### config.mk
export PLATFORM = asap7
export DESIGN_NAME = rf_wb_scheduler_flat
export DESIGN_NICKNAME = d
export VERILOG_FILES = /design/src/rtl/rf_wb_scheduler_pkg.sv /design/src/rtl/rf_wb_scheduler_if.sv /design/src/rtl/rf_wb_scheduler_arb.sv /design/src/rtl/rf_wb_scheduler.sv /design/src/flat_wrapper.sv
export SDC_FILE = /design/constraint.sdc
export NUM_CORES = 1
export LEC_CHECK = 0
export CORE_MARGIN = 1
export CORE_UTILIZATION = 50
export CORNER = TC
export DETAILED_ROUTE_END_ITERATION = 16
export DONT_BUFFER_PORTS = 1
export MAX_ROUTING_LAYER = M5
export PLACE_DENSITY = 0.68
export SLEW_MARGIN = 20
export SYNTH_ARGS = -nofsm -noshare
export SYNTH_HDL_FRONTEND = slang
export SYNTH_SLANG_ARGS = --single-unit
### constraint.sdc
# times in ps, capacitances in fF
create_clock -name clk -period 520 [get_ports clk]
set_clock_uncertainty 20 [all_clocks]
set_input_delay 52 -clock clk [delete_from_list [all_inputs] [get_ports clk]]
set_output_delay 52 -clock clk [all_outputs]
set_load 5 [all_outputs]
### src/rtl/rf_wb_scheduler_pkg.sv
// ============================================================================
// Module : rf_pkg
// Brief  : Shared types and constants for the register-file write-back scheduler.
// Rev    : 1.0 - initial release
// ============================================================================
`default_nettype none

package rf_pkg;

    localparam int REG_ADDR_W = 5;
    localparam int XLEN       = 32;
    localparam int NREG       = 32;
    localparam logic [REG_ADDR_W-1:0] ZERO_REG = 5'd0;

    typedef struct packed {
        logic                  valid;
        logic [REG_ADDR_W-1:0] rd;
        logic [XLEN-1:0]       data;
    } wb_req_t;

    typedef enum logic [1:0] {
        SEL_NONE = 2'd0,
        SEL_ALU  = 2'd1,
        SEL_LSU  = 2'd2
    } arb_sel_e;

endpackage

`default_nettype wire

### src/rtl/rf_wb_scheduler_if.sv
// ============================================================================
// Module : rf_wb_if
// Brief  : Issue, execution-unit result and RF write-port bundle for the scheduler.
// Rev    : 1.0 - initial release
// ============================================================================
`default_nettype none

interface rf_wb_if #(
    parameter int XLEN = 32,
    parameter int NREG = 32
);
    logic            iss_valid;
    logic            iss_we;
    logic [4:0]      iss_rd;
    logic [4:0]      iss_rs1;
    logic [4:0]      iss_rs2;
    logic            iss_stall;

    logic            alu_valid;
    logic [4:0]      alu_rd;
    logic [XLEN-1:0] alu_data;
    logic            alu_ready;

    logic            lsu_valid;
    logic [4:0]      lsu_rd;
    logic [XLEN-1:0] lsu_data;
    logic            lsu_ready;

    logic            rf_we;
    logic [4:0]      rf_waddr;
    logic [XLEN-1:0] rf_wdata;
    logic            wb_done;
    logic [NREG-1:0] busy_map;
    logic            sb_err;

    modport master (
        output iss_valid, iss_we, iss_rd, iss_rs1, iss_rs2,
        output alu_valid, alu_rd, alu_data,
        output lsu_valid, lsu_rd, lsu_data,
        input  iss_stall, alu_ready, lsu_ready,
        input  rf_we, rf_waddr, rf_wdata, wb_done, busy_map, sb_err
    );

    modport slave (
        input  iss_valid, iss_we, iss_rd, iss_rs1, iss_rs2,
        input  alu_valid, alu_rd, alu_data,
        input  lsu_valid, lsu_rd, lsu_data,
        output iss_stall, alu_ready, lsu_ready,
        output rf_we, rf_waddr, rf_wdata, wb_done, busy_map, sb_err
    );
endinterface

`default_nettype wire

### src/rtl/rf_wb_scheduler_arb.sv
// ============================================================================
// Module : rf_wb_arb
// Brief  : Two-way write-port arbiter (ALU/LSU), fixed LSU priority or round-robin.
// Rev    : 1.0 - initial release
// ============================================================================
`default_nettype none

module rf_wb_arb #(
    parameter int ARB_RR = 0
) (
    input  wire                logic clk,
    input  wire                logic rst,
    input  wire                logic i_alu_valid,
    input  wire                logic i_lsu_valid,
    output rf_pkg::arb_sel_e   o_sel,
    output logic               o_alu_ready,
    output logic               o_lsu_ready
);
    import rf_pkg::*;

    logic w_alu_req;
    logic w_lsu_req;
    logic w_contended;
    logic w_prefer_alu;
    logic r_ptr_alu;

    // Requests seen while in reset must never be granted.
    assign w_alu_req   = i_alu_valid & ~rst;
    assign w_lsu_req   = i_lsu_valid & ~rst;
    assign w_contended = w_alu_req & w_lsu_req;

    assign w_prefer_alu = (ARB_RR != 0) ? r_ptr_alu : 1'b0;

    always_ff @(posedge clk) begin
        if (rst) begin
            r_ptr_alu <= 1'b1;
        end else if (w_contended) begin
            r_ptr_alu <= ~r_ptr_alu;
        end
    end

    always_comb begin
        o_sel = SEL_NONE;
        if (w_contended) begin
            o_sel = w_prefer_alu ? SEL_ALU : SEL_LSU;
        end else if (w_alu_req) begin
            o_sel = SEL_ALU;
        end else if (w_lsu_req) begin
            o_sel = SEL_LSU;
        end
    end

    assign o_alu_ready = (o_sel == SEL_ALU);
    assign o_lsu_ready = (o_sel == SEL_LSU);

endmodule

`default_nettype wire

### src/rtl/rf_wb_scheduler.sv
// ============================================================================
// Module : rf_wb_scheduler
// Brief  : RF write-back scheduler + RAW/WAW scoreboard with registered write port.
//          Optional macro RF_SB_STALL_CNT_EN adds a saturating stall counter.
// Rev    : 1.0 - initial release
// ============================================================================
`default_nettype none

module rf_wb_scheduler #(
    parameter int NREG   = 32,
    parameter int XLEN   = 32,
    parameter int ARB_RR = 0
) (
    input  wire logic   clk,
    input  wire logic   rst,
`ifdef RF_SB_STALL_CNT_EN
    output logic [15:0] stall_cnt,
`endif
    rf_wb_if.slave      bus
);
    import rf_pkg::*;

    wb_req_t         w_alu_req;
    wb_req_t         w_lsu_req;
    wb_req_t         w_win;
    arb_sel_e        w_sel;
    logic            w_alu_ready;
    logic            w_lsu_ready;
    logic            w_grant;
    logic            w_stall;
    logic [NREG-1:0] w_set;
    logic [NREG-1:0] w_clr;
    logic [NREG-1:0] w_busy_nxt;

    logic [NREG-1:0] r_busy;
    logic            r_rf_we;
    logic [4:0]      r_rf_waddr;
    logic [XLEN-1:0] r_rf_wdata;
    logic            r_wb_done;
    logic            r_sb_err;

    assign w_alu_req = '{valid: bus.alu_valid, rd: bus.alu_rd, data: bus.alu_data};
    assign w_lsu_req = '{valid: bus.lsu_valid, rd: bus.lsu_rd, data: bus.lsu_data};

    rf_wb_arb #(
        .ARB_RR (ARB_RR)
    ) u_arb (
        .clk         (clk),
        .rst         (rst),
        .i_alu_valid (w_alu_req.valid),
        .i_lsu_valid (w_lsu_req.valid),
        .o_sel       (w_sel),
        .o_alu_ready (w_alu_ready),
        .o_lsu_ready (w_lsu_ready)
    );

    always_comb begin
        w_win = '0;
        case (w_sel)
            SEL_ALU: w_win = w_alu_req;
            SEL_LSU: w_win = w_lsu_req;
            default: w_win = '0;
        endcase
    end

    assign w_grant = (w_sel != SEL_NONE);

    assign w_stall = bus.iss_valid &
                     (r_busy[bus.iss_rs1] | r_busy[bus.iss_rs2] |
                      (bus.iss_we & r_busy[bus.iss_rd]));

    // Clear tracks the registered commit so the scoreboard and RF update together.
    always_comb begin
        w_set = '0;
        w_clr = '0;
        if (bus.iss_valid && !w_stall && bus.iss_we && (bus.iss_rd != ZERO_REG)) begin
            w_set[bus.iss_rd] = 1'b1;
        end
        if (r_rf_we) begin
            w_clr[r_rf_waddr] = 1'b1;
        end
        w_busy_nxt    = (r_busy & ~w_clr) | w_set;
        w_busy_nxt[0] = 1'b0;
    end

    always_ff @(posedge clk) begin
        if (rst) begin
            r_busy     <= '0;
            r_rf_we    <= 1'b0;
            r_rf_waddr <= '0;
            r_rf_wdata <= '0;
            r_wb_done  <= 1'b0;
            r_sb_err   <= 1'b0;
        end else begin
            r_busy    <= w_busy_nxt;
            r_rf_we   <= w_grant && (w_win.rd != ZERO_REG);
            r_wb_done <= w_grant;
            if (w_grant) begin
                r_rf_waddr <= w_win.rd;
                r_rf_wdata <= w_win.data;
            end
            if (r_rf_we && !r_busy[r_rf_waddr]) begin
                r_sb_err <= 1'b1;
            end
        end
    end

`ifdef RF_SB_STALL_CNT_EN
    logic [15:0] r_stall_cnt;

    always_ff @(posedge clk) begin
        if (rst) begin
            r_stall_cnt <= '0;
        end else if (w_stall && (r_stall_cnt != 16'hFFFF)) begin
            r_stall_cnt <= r_stall_cnt + 16'd1;
        end
    end

    assign stall_cnt = r_stall_cnt;
`endif

    assign bus.iss_stall = w_stall;
    assign bus.alu_ready = w_alu_ready;
    assign bus.lsu_ready = w_lsu_ready;
    assign bus.rf_we     = r_rf_we;
    assign bus.rf_waddr  = r_rf_waddr;
    assign bus.rf_wdata  = r_rf_wdata;
    assign bus.wb_done   = r_wb_done;
    assign bus.busy_map  = r_busy;
    assign bus.sb_err    = r_sb_err;

endmodule

`default_nettype wire

### src/flat_wrapper.sv
// flat-port wrapper written by rule: the top's interface ports become plain ports
module rf_wb_scheduler_flat import rf_pkg::*;
#(
    parameter int NREG   = 32,
    parameter int XLEN   = 32,
    parameter int ARB_RR = 0
)
  (clk, rst, bus_iss_valid, bus_iss_we, bus_iss_rd, bus_iss_rs1, bus_iss_rs2, bus_alu_valid, bus_alu_rd, bus_alu_data, bus_lsu_valid, bus_lsu_rd, bus_lsu_data, bus_iss_stall, bus_alu_ready, bus_lsu_ready, bus_rf_we, bus_rf_waddr, bus_rf_wdata, bus_wb_done, bus_busy_map, bus_sb_err);
  rf_wb_if #(.XLEN(XLEN), .NREG(NREG)) bus_i ();
  input  wire logic clk;
  input  wire logic rst;
  input wire logic [$bits(bus_i.iss_valid)-1:0] bus_iss_valid;
  input wire logic [$bits(bus_i.iss_we)-1:0] bus_iss_we;
  input wire logic [$bits(bus_i.iss_rd)-1:0] bus_iss_rd;
  input wire logic [$bits(bus_i.iss_rs1)-1:0] bus_iss_rs1;
  input wire logic [$bits(bus_i.iss_rs2)-1:0] bus_iss_rs2;
  input wire logic [$bits(bus_i.alu_valid)-1:0] bus_alu_valid;
  input wire logic [$bits(bus_i.alu_rd)-1:0] bus_alu_rd;
  input wire logic [$bits(bus_i.alu_data)-1:0] bus_alu_data;
  input wire logic [$bits(bus_i.lsu_valid)-1:0] bus_lsu_valid;
  input wire logic [$bits(bus_i.lsu_rd)-1:0] bus_lsu_rd;
  input wire logic [$bits(bus_i.lsu_data)-1:0] bus_lsu_data;
  output wire logic [$bits(bus_i.iss_stall)-1:0] bus_iss_stall;
  output wire logic [$bits(bus_i.alu_ready)-1:0] bus_alu_ready;
  output wire logic [$bits(bus_i.lsu_ready)-1:0] bus_lsu_ready;
  output wire logic [$bits(bus_i.rf_we)-1:0] bus_rf_we;
  output wire logic [$bits(bus_i.rf_waddr)-1:0] bus_rf_waddr;
  output wire logic [$bits(bus_i.rf_wdata)-1:0] bus_rf_wdata;
  output wire logic [$bits(bus_i.wb_done)-1:0] bus_wb_done;
  output wire logic [$bits(bus_i.busy_map)-1:0] bus_busy_map;
  output wire logic [$bits(bus_i.sb_err)-1:0] bus_sb_err;
  assign bus_i.iss_valid = bus_iss_valid;
  assign bus_i.iss_we = bus_iss_we;
  assign bus_i.iss_rd = bus_iss_rd;
  assign bus_i.iss_rs1 = bus_iss_rs1;
  assign bus_i.iss_rs2 = bus_iss_rs2;
  assign bus_i.alu_valid = bus_alu_valid;
  assign bus_i.alu_rd = bus_alu_rd;
  assign bus_i.alu_data = bus_alu_data;
  assign bus_i.lsu_valid = bus_lsu_valid;
  assign bus_i.lsu_rd = bus_lsu_rd;
  assign bus_i.lsu_data = bus_lsu_data;
  assign bus_iss_stall = bus_i.iss_stall;
  assign bus_alu_ready = bus_i.alu_ready;
  assign bus_lsu_ready = bus_i.lsu_ready;
  assign bus_rf_we = bus_i.rf_we;
  assign bus_rf_waddr = bus_i.rf_waddr;
  assign bus_rf_wdata = bus_i.rf_wdata;
  assign bus_wb_done = bus_i.wb_done;
  assign bus_busy_map = bus_i.busy_map;
  assign bus_sb_err = bus_i.sb_err;
  rf_wb_scheduler #(.NREG(NREG), .XLEN(XLEN), .ARB_RR(ARB_RR)) u_core (.clk(clk), .rst(rst), .bus(bus_i));
endmodule
==> results of run 1 <==
-- per-stage QoR --
step / hold slack [ps] / total power, mW
global placement: 36.4 / 0.257
floorplan: 44.6 / 0.268
global route: 1.04 / 0.408
detailed placement: 37.3 / 0.258
finish: 2.61 / 0.400
CTS: 0.0275 / 0.399
-- routing by layer --
layer / GRT usage (%) / vias to the layer above / part of all wire [%]
M1: - / 2421 / -
M3: 24.0 / 605 / 47
M7: - / - / 0
M6: - / 0 / 0
M5: 5.46 / 0 / 6.2
M2: 25.3 / 3392 / 32
M4: 5.64 / 131 / 15
-- worst max-delay path: cells and delay by family, from the launching register on --
family,cells,cell delay [ps]
buf+inv,2,77
flops,1,71
compound gates,2,65
simple gates,4,148
-- area by class of cell --
cell class              count  area [um2]
flip-flops and latches     71        20.7
tie cells                   1      0.0437
clock buffers              13        1.98
well taps                  90        2.62
repair buffers             86        6.34
fillers                   809        67.2
inverters                  89        3.89
clock inverters             1      0.0729
multi-input cells         463        45.4
-- logic make-up after synthesis --
| group | after synthesis | synth area share, % |
|---|---|---|
| AND/OR/NAND/NOR | 277 | 33.0 |
| AO/OA/AOI/OAI | 186 | 27.4 |
| buffers and inverters | 148 | 12.0 |
| flip-flops | 71 | 27.6 |
| other | 1 | 0.0582 |
-- cell usage in the layout, fill, tap and decap left out --
master	synthesis	routed
AO33x2	1	1
INVx3	0	1
OAI22x1	8	8
OR2x2	2	2
DFFHQNx1	71	71
AO21x1	47	47
AO32x1	11	11
OR4x1	21	21
AOI21x1	15	15
OAI21x1	1	1
NAND2x1	55	55
INVx1	89	89
NOR2x1	61	61
OA211x2	69	69
BUFx3	6	5
OR5x1	6	6
AND2x2	50	50
AOI211x1	5	5
AND3x1	26	26
TIELOx1	1	1
OA21x2	27	27
AND4x1	4	4
BUFx4	0	9
OR3x1	52	52
BUFx4f	1	1
AO222x2	2	2
BUFx24	0	2
BUFx2	46	82
-- flip-flops by register name (all words and copies together), names as in the netlist --
register	cells
u_core.bus.busy_map	31
u_core.bus.wb_done	1
u_core.bus.rf_wdata	32
u_core.bus.sb_err	1
u_core.bus.rf_we	1
u_core.bus.rf_waddr	5
-- cell usage after synthesis --
cell      instances
AND2x2           50
AND3x1           26
AND4x1            4
AO21x1           47
AO222x2           2
AO32x1           11
AO33x2            1
AOI211x1          5
AOI21x1          15
BUFx12f           2
BUFx2            46
BUFx3             6
BUFx4f            1
BUFx6f            4
DFFHQNx1         71
INVx1            89
NAND2x1          55
NOR2x1           61
OA211x2          69
OA21x2           27
OAI21x1           1
OAI22x1           8
OR2x2             2
OR3x1            52
OR4x1            21
OR5x1             6
TIELOx1           1
-- final timing paths --
check,from,cells past startpoint,to,slack [ps]
setup / recovery,u_core.bus.busy_map[13]$_SDFF_PP0_,8,bus_iss_stall,19
hold / removal,bus_iss_rd[2],3,u_core.bus.busy_map[17]$_SDFF_PP0_,3
setup reg to reg,u_core.bus.busy_map[13]$_SDFF_PP0_,8,u_core.bus.busy_map[25]$_SDFF_PP0_,76
hold reg to reg,u_core.bus.busy_map[14]$_SDFF_PP0_,2,u_core.bus.busy_map[14]$_SDFF_PP0_,47
-- power breakdown --
group / internal, mW / total [mW] / switching (mW)
clock network: 0.0754 / 0.133 / 0.0573
registers: 0.168 / 0.174 / 0.00632
logic: 0.0428 / 0.0927 / 0.0498
total: 0.286 / 0.400 / 0.113
==> impl_metrics.json, run 1 <==
{
  "status": "finished, final reports clean",
  "hp-class": "in2reg",
  "crit_chain": "INVx1, OA211x2, AO21x1, OR5x1, AND4x1, OR4x1, BUFx3, AND2x2",
  "row_count": 45,
  "post_drt_wl_per_cell_um": 2.62,
  "fin_crit_sh_pct": 96.3,
  "synth_seq_area_share_pct": 27.6,
  "fin_cells": 814,
  "crit_type": "reg2out",
  "fmaxAchievable_mhz": 2000,
  "drt_first_iter_violations": 233,
  "grtUsageTotal_pct": 16.0,
  "dp_hpwl_um": 1540,
  "avgViaCountPerCell": 8.05,
  "cp-end-kind": "primary output",
  "slew_viol_final": 0,
  "clock_tree.root_cell": "BUFx4",
  "grt_pass1_vias": 5999,
  "dr_total_vias": 6549,
  "die_y_um": 14.3,
  "area_growth_syn_to_layout_pct": 7.88,
  "cts_setup_buffers": 0,
  "clk-insertion-delay-late_ps": 63,
  "postSynthCellCount": 683,
  "cts_tree": "done",
  "p_per_area_nw_per_um2": 4930,
  "grt_max_degree": 77,
  "ios": 170,
  "rsz0062_at_grt": "false",
  "setup_violations": 0,
  "wirelength_um": 2130,
  "cap_viol_max_count": 0,
  "cts_max_path_buffers": 2,
  "fin_crit_ps": 501,
  "finalHoldViolations": 0,
  "cp.arrival_ps": 429,
  "required_ps": 448,
  "finish.utilization_pct": 54.7,
  "routed-wl-m4_um": 309,
  "syn_nets": 778,
  "layout-drive-gt1-share_pct": 34.7,
  "fin_area_um2": 81.0,
  "gp_congestion": 0.752,
  "nets": 816,
  "crit_fanout": 17,
  "drc": 0,
  "slowest_stage": "DFFHQNx1",
  "setup_ws_ps": 19.5,
  "ys_ff_latch": 71,
  "dieWidth_um": 14.3,
  "synth_top_cell_by_area": "DFFHQNx1",
  "finalSetupTns_ps": 0,
  "syn_avg_cell_area_um2": 0.110,
  "dr.pass1.iters": 4,
  "n_antenna_cell": 0,
  "core_um2": 148,
  "dp_cells": 719,
  "start_util_pct": 50.7,
  "synth.area.top_cells": "DFFHQNx1 (28%), OA211x2 (11%), NOR2x1 (7.1%)",
  "overflow": 0,
  "die-area_um2": 203,
  "irDropWorstVdd_uv": 2110,
  "synth_area_um2": 75.1,
  "io_buffers": 0,
  "synth_top_area_share_pct": 27.6,
  "ys_warn_count": 1,
  "cts_max_level": 3,
  "ys_types": 27,
  "wl_m2_um": 688,
  "placed_cell_area_um2": 73.1,
  "grt_pass1_wl_um": 3190,
  "p_leak_nw": 68.7,
  "cts_sinks": 71,
  "wl_m3_um": 998,
  "hold_buffers": 81,
  "clk_pin_slew_ps": 23,
  "tightestPinTransition_ps": 206,
  "start_kind": "flip-flop",
  "numCtsBuffers": 9,
  "slew_headroom_pct": 35.6,
  "post_cts_resize_count": 0,
  "slowest_delay_ps": 71,
  "dp_slack_ps": 87.7,
  "final_antenna_net_count": 0
}
(Power assumes the default switching activity.)
==> run 2: changes to the inputs <==
SYNTH_HIERARCHICAL = 1   (was unset)
SYNTH_MINIMUM_KEEP_SIZE = 0   (was unset)
==> impl_metrics.json, run 2 <==
{
  "status": "finished, final reports clean",
  "overflow": 0,
  "cts_sinks": 71,
  "tightestPinTransition_ps": 215,
  "wirelength_um": 2030,
  "dp_hpwl_um": 1540,
  "ys.flop_type": "DFFHQNx1",
  "core_um2": 150,
  "slew_headroom_pct": 32.9,
  "fin_area_um2": 79.3,
  "fin_crit_sh_pct": 96.0,
  "syn_nets": 782,
  "slew_viol_final": 0,
  "postSynthCellCount": 687,
  "synth_top_area_share_pct": 27.2,
  "start_util_pct": 51.0,
  "whs_path_depth": 3,
  "cp.arrival_ps": 427,
  "grt_max_degree": 42,
  "avgViaCountPerCell": 8.00,
  "post_drt_wl_per_cell_um": 2.61,
  "p_per_area_nw_per_um2": 4690,
  "crit_type": "reg2out",
  "final_antenna_net_count": 0,
  "drt_first_iter_violations": 154,
  "r2r_end": "u_core/bus.busy_map[5]$_SDFF_PP0_",
  "finalHoldViolations": 0,
  "fin_cells": 780,
  "cts_max_level": 3,
  "synth_common_cells": "AND2x2 (94), AO21x1 (91), INVx1 (88), DFFHQNx1 (71), BUFx2 (48)",
  "irDropWorstVdd_uv": 2200,
  "io_buffers": 0,
  "cp-end-kind": "primary output",
  "p_leak_nw": 71.8,
  "cap_viol_max_count": 0,
  "row_count": 45,
  "clk-insertion-delay-late_ps": 63,
  "dp_slack_ps": 70.1,
  "crit_fanout": 18,
  "clk_pin_slew_ps": 22,
  "required_ps": 448,
  "ys_types": 30,
  "cts_max_path_buffers": 2,
  "ys_ff_latch": 71,
  "die-area_um2": 206,
  "hold_start": "bus_lsu_data[11]",
  "grt_pass1_vias": 5743,
  "ys_warn_count": 34,
  "synth_area_um2": 76.3,
  "dr_total_vias": 6241,
  "synth_seq_area_share_pct": 27.2,
  "largest_reg_flops": 32,
  "min_to": "u_core/bus.rf_wdata[11]$_SDFFE_PP0P_",
  "start_kind": "flip-flop",
  "dp_cells": 723,
  "setup_violations": 0,
  "finalSetupTns_ps": 0,
  "clock_tree.root_cell": "BUFx4",
  "ios": 170,
  "layout-drive-gt1-share_pct": 31.3,
  "gp_congestion": 0.642,
  "placed_cell_area_um2": 74.2,
  "setup_ws_ps": 20.6,
  "die_y_um": 14.3,
  "dieWidth_um": 14.3,
  "grt_pass1_wl_um": 3030,
  "numCtsBuffers": 9,
  "reg2regPathDepth": 9,
  "synth.most_common_cell": "AND2x2",
  "n_antenna_cell": 0,
  "final_cell_mix": "AND2x2 (94), AO21x1 (91), INVx1 (88), DFFHQNx1 (71), NAND2x1 (44)",
  "synth.area.top_cells": "DFFHQNx1 (27%), AND2x2 (11%), AO21x1 (10%)",
  "grtUsageTotal_pct": 15.1,
  "cts_tree": "done",
  "fmaxAchievable_mhz": 2000,
  "worstReg2RegStart": "u_core/bus.busy_map[24]$_SDFF_PP0_",
  "rsz0062_at_grt": "false",
  "synthArstFlopShare_pct": 0,
  "rrSetupSlack_ps": 81,
  "area_growth_syn_to_layout_pct": 3.94,
  "hp-class": "in2reg",
  "power_mw": 0.371,
  "dr.pass1.iters": 4,
  "final_common_cell": "AND2x2",
  "syn_avg_cell_area_um2": 0.111,
  "drc": 0,
  "synth_top_cell_by_area": "DFFHQNx1",
  "nets": 781,
  "fin_crit_ps": 499
}
-- run 2: changes by cell type in the layout (fill, tap and decap cells not counted), moves of 7 or more --
cell      previous run  this run
OA211x2             69        38
OR3x1               52        14
AO22x1               0        37
AND2x2              50        94
AO21x1              47        91
OA21x2              27        11
NAND2x1             55        44
NOR2x1              61        28
AOI211x1             5        12
BUFx2               82        43
OAI22x1              8         0
-- run 2: final cells by class --
cell class,instances,area [um2]
multi-input combinational,464,46.3
tap,90,2.62
clock inverter,1,0.0729
sequential,71,20.7
fill,820,70.3
inverter,92,4.08
timing repair buffer,47,3.56
clock buffer,14,1.87
tie,1,0.0437
-- run 2: per-stage QoR --
| step | util (%) | hold slack, ps |
|---|---|---|
| floorplan | - | 31.9 |
| global placement | 49.6 | 33.2 |
| detailed placement | 49.6 | 33.4 |
| CTS | 53.0 | 3.58 |
| global route | 53.0 | 1.59 |
| finish | 53.0 | 5.54 |
-- run 2: power breakdown --
| part | internal, mW | switching, mW | leakage [nW] |
|---|---|---|---|
| Clock | 0.0678 | 0.0561 | 2.52 |
| Combinational | 0.0326 | 0.0432 | 53.5 |
| Sequential | 0.168 | 0.00354 | 15.7 |
-- run 2: layer usage --
metal  share of wire, %  global-route usage [%]  wire (um)  up-vias
M7                    0                       -          0        -
M6                    0                       -          0        0
M5                  6.6                    4.32        134        0
M4                   12                    4.55        244      135
M3                   47                    23.0        960      554
M2                   34                    24.8        694     3200
M1                    -                       -          -     2352
-- run 2: worst max-delay path, stage by stage (launching register included) --
cell and delay (ps):
DFFHQNx1 89, NOR2x1 25, AO21x1 25, AO222x2 43, OR4x1 37, OA211x2 35, AO221x2 60, AND2x2 44
-- run 2: worst max-delay path by stage --
stage | from | end | slack [ps] | cells after the start
finish | u_core/bus.busy_map[24]$_SDFF_PP0_ | bus_iss_stall | 21 | 7
CTS | u_core/bus.busy_map[24]$_SDFF_PP0_ | bus_iss_stall | 0.5 | 7
global placement | u_core/bus.busy_map[24]$_SDFF_PP0_ | bus_iss_stall | 71 | 7
detailed placement | u_core/bus.busy_map[24]$_SDFF_PP0_ | u_core/bus.busy_map[27]$_SDFF_PP0_ | 70 | 8
floorplan | u_core/bus.busy_map[30]$_SDFF_PP0_ | bus_iss_stall | 114 | 9
global route | u_core/bus.busy_map[24]$_SDFF_PP0_ | bus_iss_stall | 11 | 7
-- run 2: cell families after synthesis --
logic type             synth area share [%]
buffers and inverters                  12.1
other                                0.0574
and+or+nand+nor                        28.8
AOI/OAI and AO/OA                      31.9
DFF                                    27.2
-- run 2: timing repair --
action	4_1_cts	5_1_grt
hold buffers	42	0
endpoints found under the hold margin	66	0
setup buffers	0	0
gates resized for setup	0	1
setup endpoints to repair	0	1
==> run 3: changes to the inputs <==
clock period = 580 ps   (was 520 ps; I/O delays follow)
==> impl_metrics.json, run 3 (synthesized netlist as in run 2, its figures left out) <==
{
  "status": "finished, final reports clean",
  "cts_max_path_buffers": 2,
  "crit_chain": "INVx1, AO21x1, AO222x2, OR4x1, OA211x2, AO221x1, AND2x2",
  "grtUsageTotal_pct": 15.1,
  "slew_headroom_pct": 33.5,
  "die_y_um": 14.3,
  "required_ps": 502,
  "placed_cell_area_um2": 74.0,
  "final_common_cell": "AND2x2",
  "numCtsBuffers": 9,
  "drt_first_iter_violations": 173,
  "path_depth": 7,
  "irDropWorstVdd_uv": 1230,
  "grt_pass1_vias": 5833,
  "hold_start": "bus_iss_rd[2]",
  "finalHoldViolations": 0,
  "slew_viol_final": 0,
  "ios": 170,
  "clk-insertion-delay-late_ps": 63,
  "core_um2": 150,
  "hp-class": "in2reg",
  "p_per_area_nw_per_um2": 4170,
  "fin_crit_ps": 526,
  "cts_sinks": 71,
  "fin_crit_sh_pct": 90.6,
  "dp_cells": 721,
  "grt_pass1_wl_um": 3060,
  "cts_max_level": 3,
  "nets": 778,
  "worstReg2RegStart": "u_core/bus.busy_map[30]$_SDFF_PP0_",
  "slowest_stage": "AO221x1",
  "rrSetupSlack_ps": 130,
  "clk_pin_slew_ps": 24,
  "row_count": 45,
  "cp-end-kind": "primary output",
  "clock_tree.root_cell": "BUFx4",
  "post_cts_resize_count": 0,
  "largest_reg_flops": 32,
  "io_buffers": 0,
  "dp_hpwl_um": 1540,
  "fmaxAchievable_mhz": 1900,
  "nFillCells": 793,
  "crit_type": "reg2out",
  "cts_setup_buffers": 0,
  "min_to": "u_core/bus.busy_map[24]$_SDFF_PP0_",
  "post_drt_wl_per_cell_um": 2.60,
  "fin_cells": 778,
  "wirelength_um": 2020,
  "critical_path.top_delay_family": "compound AO/OA/AOI/OAI gates",
  "gp_congestion": 0.652,
  "slowest_delay_ps": 75,
  "dieWidth_um": 14.3,
  "rsz0062_at_grt": "false",
  "cap_viol_max_count": 0,
  "drc": 0,
  "fin_area_um2": 79.1,
  "start_kind": "flip-flop",
  "cp.arrival_ps": 448,
  "p_leak_nw": 70.9,
  "tightestPinTransition_ps": 213,
  "cp_num_buf_inv": 1,
  "cts_tree": "done",
  "power_mw": 0.330,
  "crit_fanout": 18,
  "finalSetupTns_ps": 0,
  "area_growth_syn_to_layout_pct": 3.71,
  "holdWs_ps": 3.34,
  "start_util_pct": 51.0,
  "grt_max_degree": 42,
  "r2r_end": "u_core/bus.busy_map[6]$_SDFF_PP0_",
  "avgViaCountPerCell": 8.17,
  "final_antenna_net_count": 0,
  "whs_path_depth": 3,
  "reg2regPathDepth": 8,
  "setup_violations": 0,
  "dr.pass1.iters": 4,
  "dr_total_vias": 6357,
  "final_cell_mix": "AND2x2 (94), AO21x1 (91), INVx1 (88), DFFHQNx1 (71), NAND2x1 (44)",
  "layout-drive-gt1-share_pct": 31.0,
  "die-area_um2": 206,
  "n_antenna_cell": 0,
  "overflow": 0
}
[run 3: cell types whose count changed in the layout (fill, tap and decap cells not counted)]
cell          change
AO221x1           +1
AO221x2           -1
BUFx10            -1
BUFx2             -1
BUFx3             -1
BUFx4f            -2
BUFx6f            -1
CKINVDCx5p33      +1
INVx3             +2
INVx6             +1
[run 3: area by class of cell]
type / count / area (um2) / share of cell area, %
multi-input combinational: 464 / 46.3 / 58.5
sequential: 71 / 20.7 / 26.2
inverter: 92 / 4.08 / 5.16
timing repair buffer: 44 / 3.25 / 4.11
tap: 90 / 2.62 / 3.32
clock buffer: 11 / 1.43 / 1.81
clock inverter: 5 / 0.656 / 0.830
tie: 1 / 0.0437 / 0.0553
[run 3: worst max path at each step]
stage                                  startpoint             to  slack [ps]
2_1_floorplan  u_core/bus.busy_map[30]$_SDFF_PP0_  bus_iss_stall         168
3_3_place_gp   u_core/bus.busy_map[24]$_SDFF_PP0_  bus_iss_stall         131
4_1_cts        u_core/bus.busy_map[30]$_SDFF_PP0_  bus_iss_stall          57
5_1_grt        u_core/bus.busy_map[30]$_SDFF_PP0_  bus_iss_stall          45
3_5_place_dp   u_core/bus.busy_map[30]$_SDFF_PP0_  bus_iss_stall         129
6_report       u_core/bus.busy_map[30]$_SDFF_PP0_  bus_iss_stall          54
[run 3: repair_timing]
item                                    in CTS  in global routing
endpoints found under the setup margin       0                  0
hold buffers                                41                  0
hold endpoints to repair                    66                  0
[run 3: where the power goes]
part | leakage [nW] | switching [mW] | internal (mW)
clock | 2.38 | 0.0566 | 0.0513
combinational | 52.8 | 0.0383 | 0.0292
sequential | 15.7 | 0.00360 | 0.151
[run 3: metrics by stage]
| step | setup WS (ps) | util [%] |
|---|---|---|
| 2_1_floorplan | 168 | - |
| 3_3_place_gp | 131 | 49.5 |
| 3_5_place_dp | 129 | 49.5 |
| 4_1_cts | 56.8 | 52.9 |
| 5_1_grt | 45.1 | 52.9 |
| 6_report | 54.5 | 52.9 |
[run 3: routing by layer]
metal  track usage [%]  wire [um]  vias up
M5                5.28        146        0
M4                4.42        255      153
M1                   -          -     2347
M2                24.0        668     3290
M7                   -          0        -
M3                23.0        951      567
M6                   -          0        0
[run 3: tightest hold or removal path: cells and delay by family]
kind | cells | cell delay [ps]
AND/OR/NAND/NOR | 2 | 32
AO/OA/AOI/OAI | 1 | 9
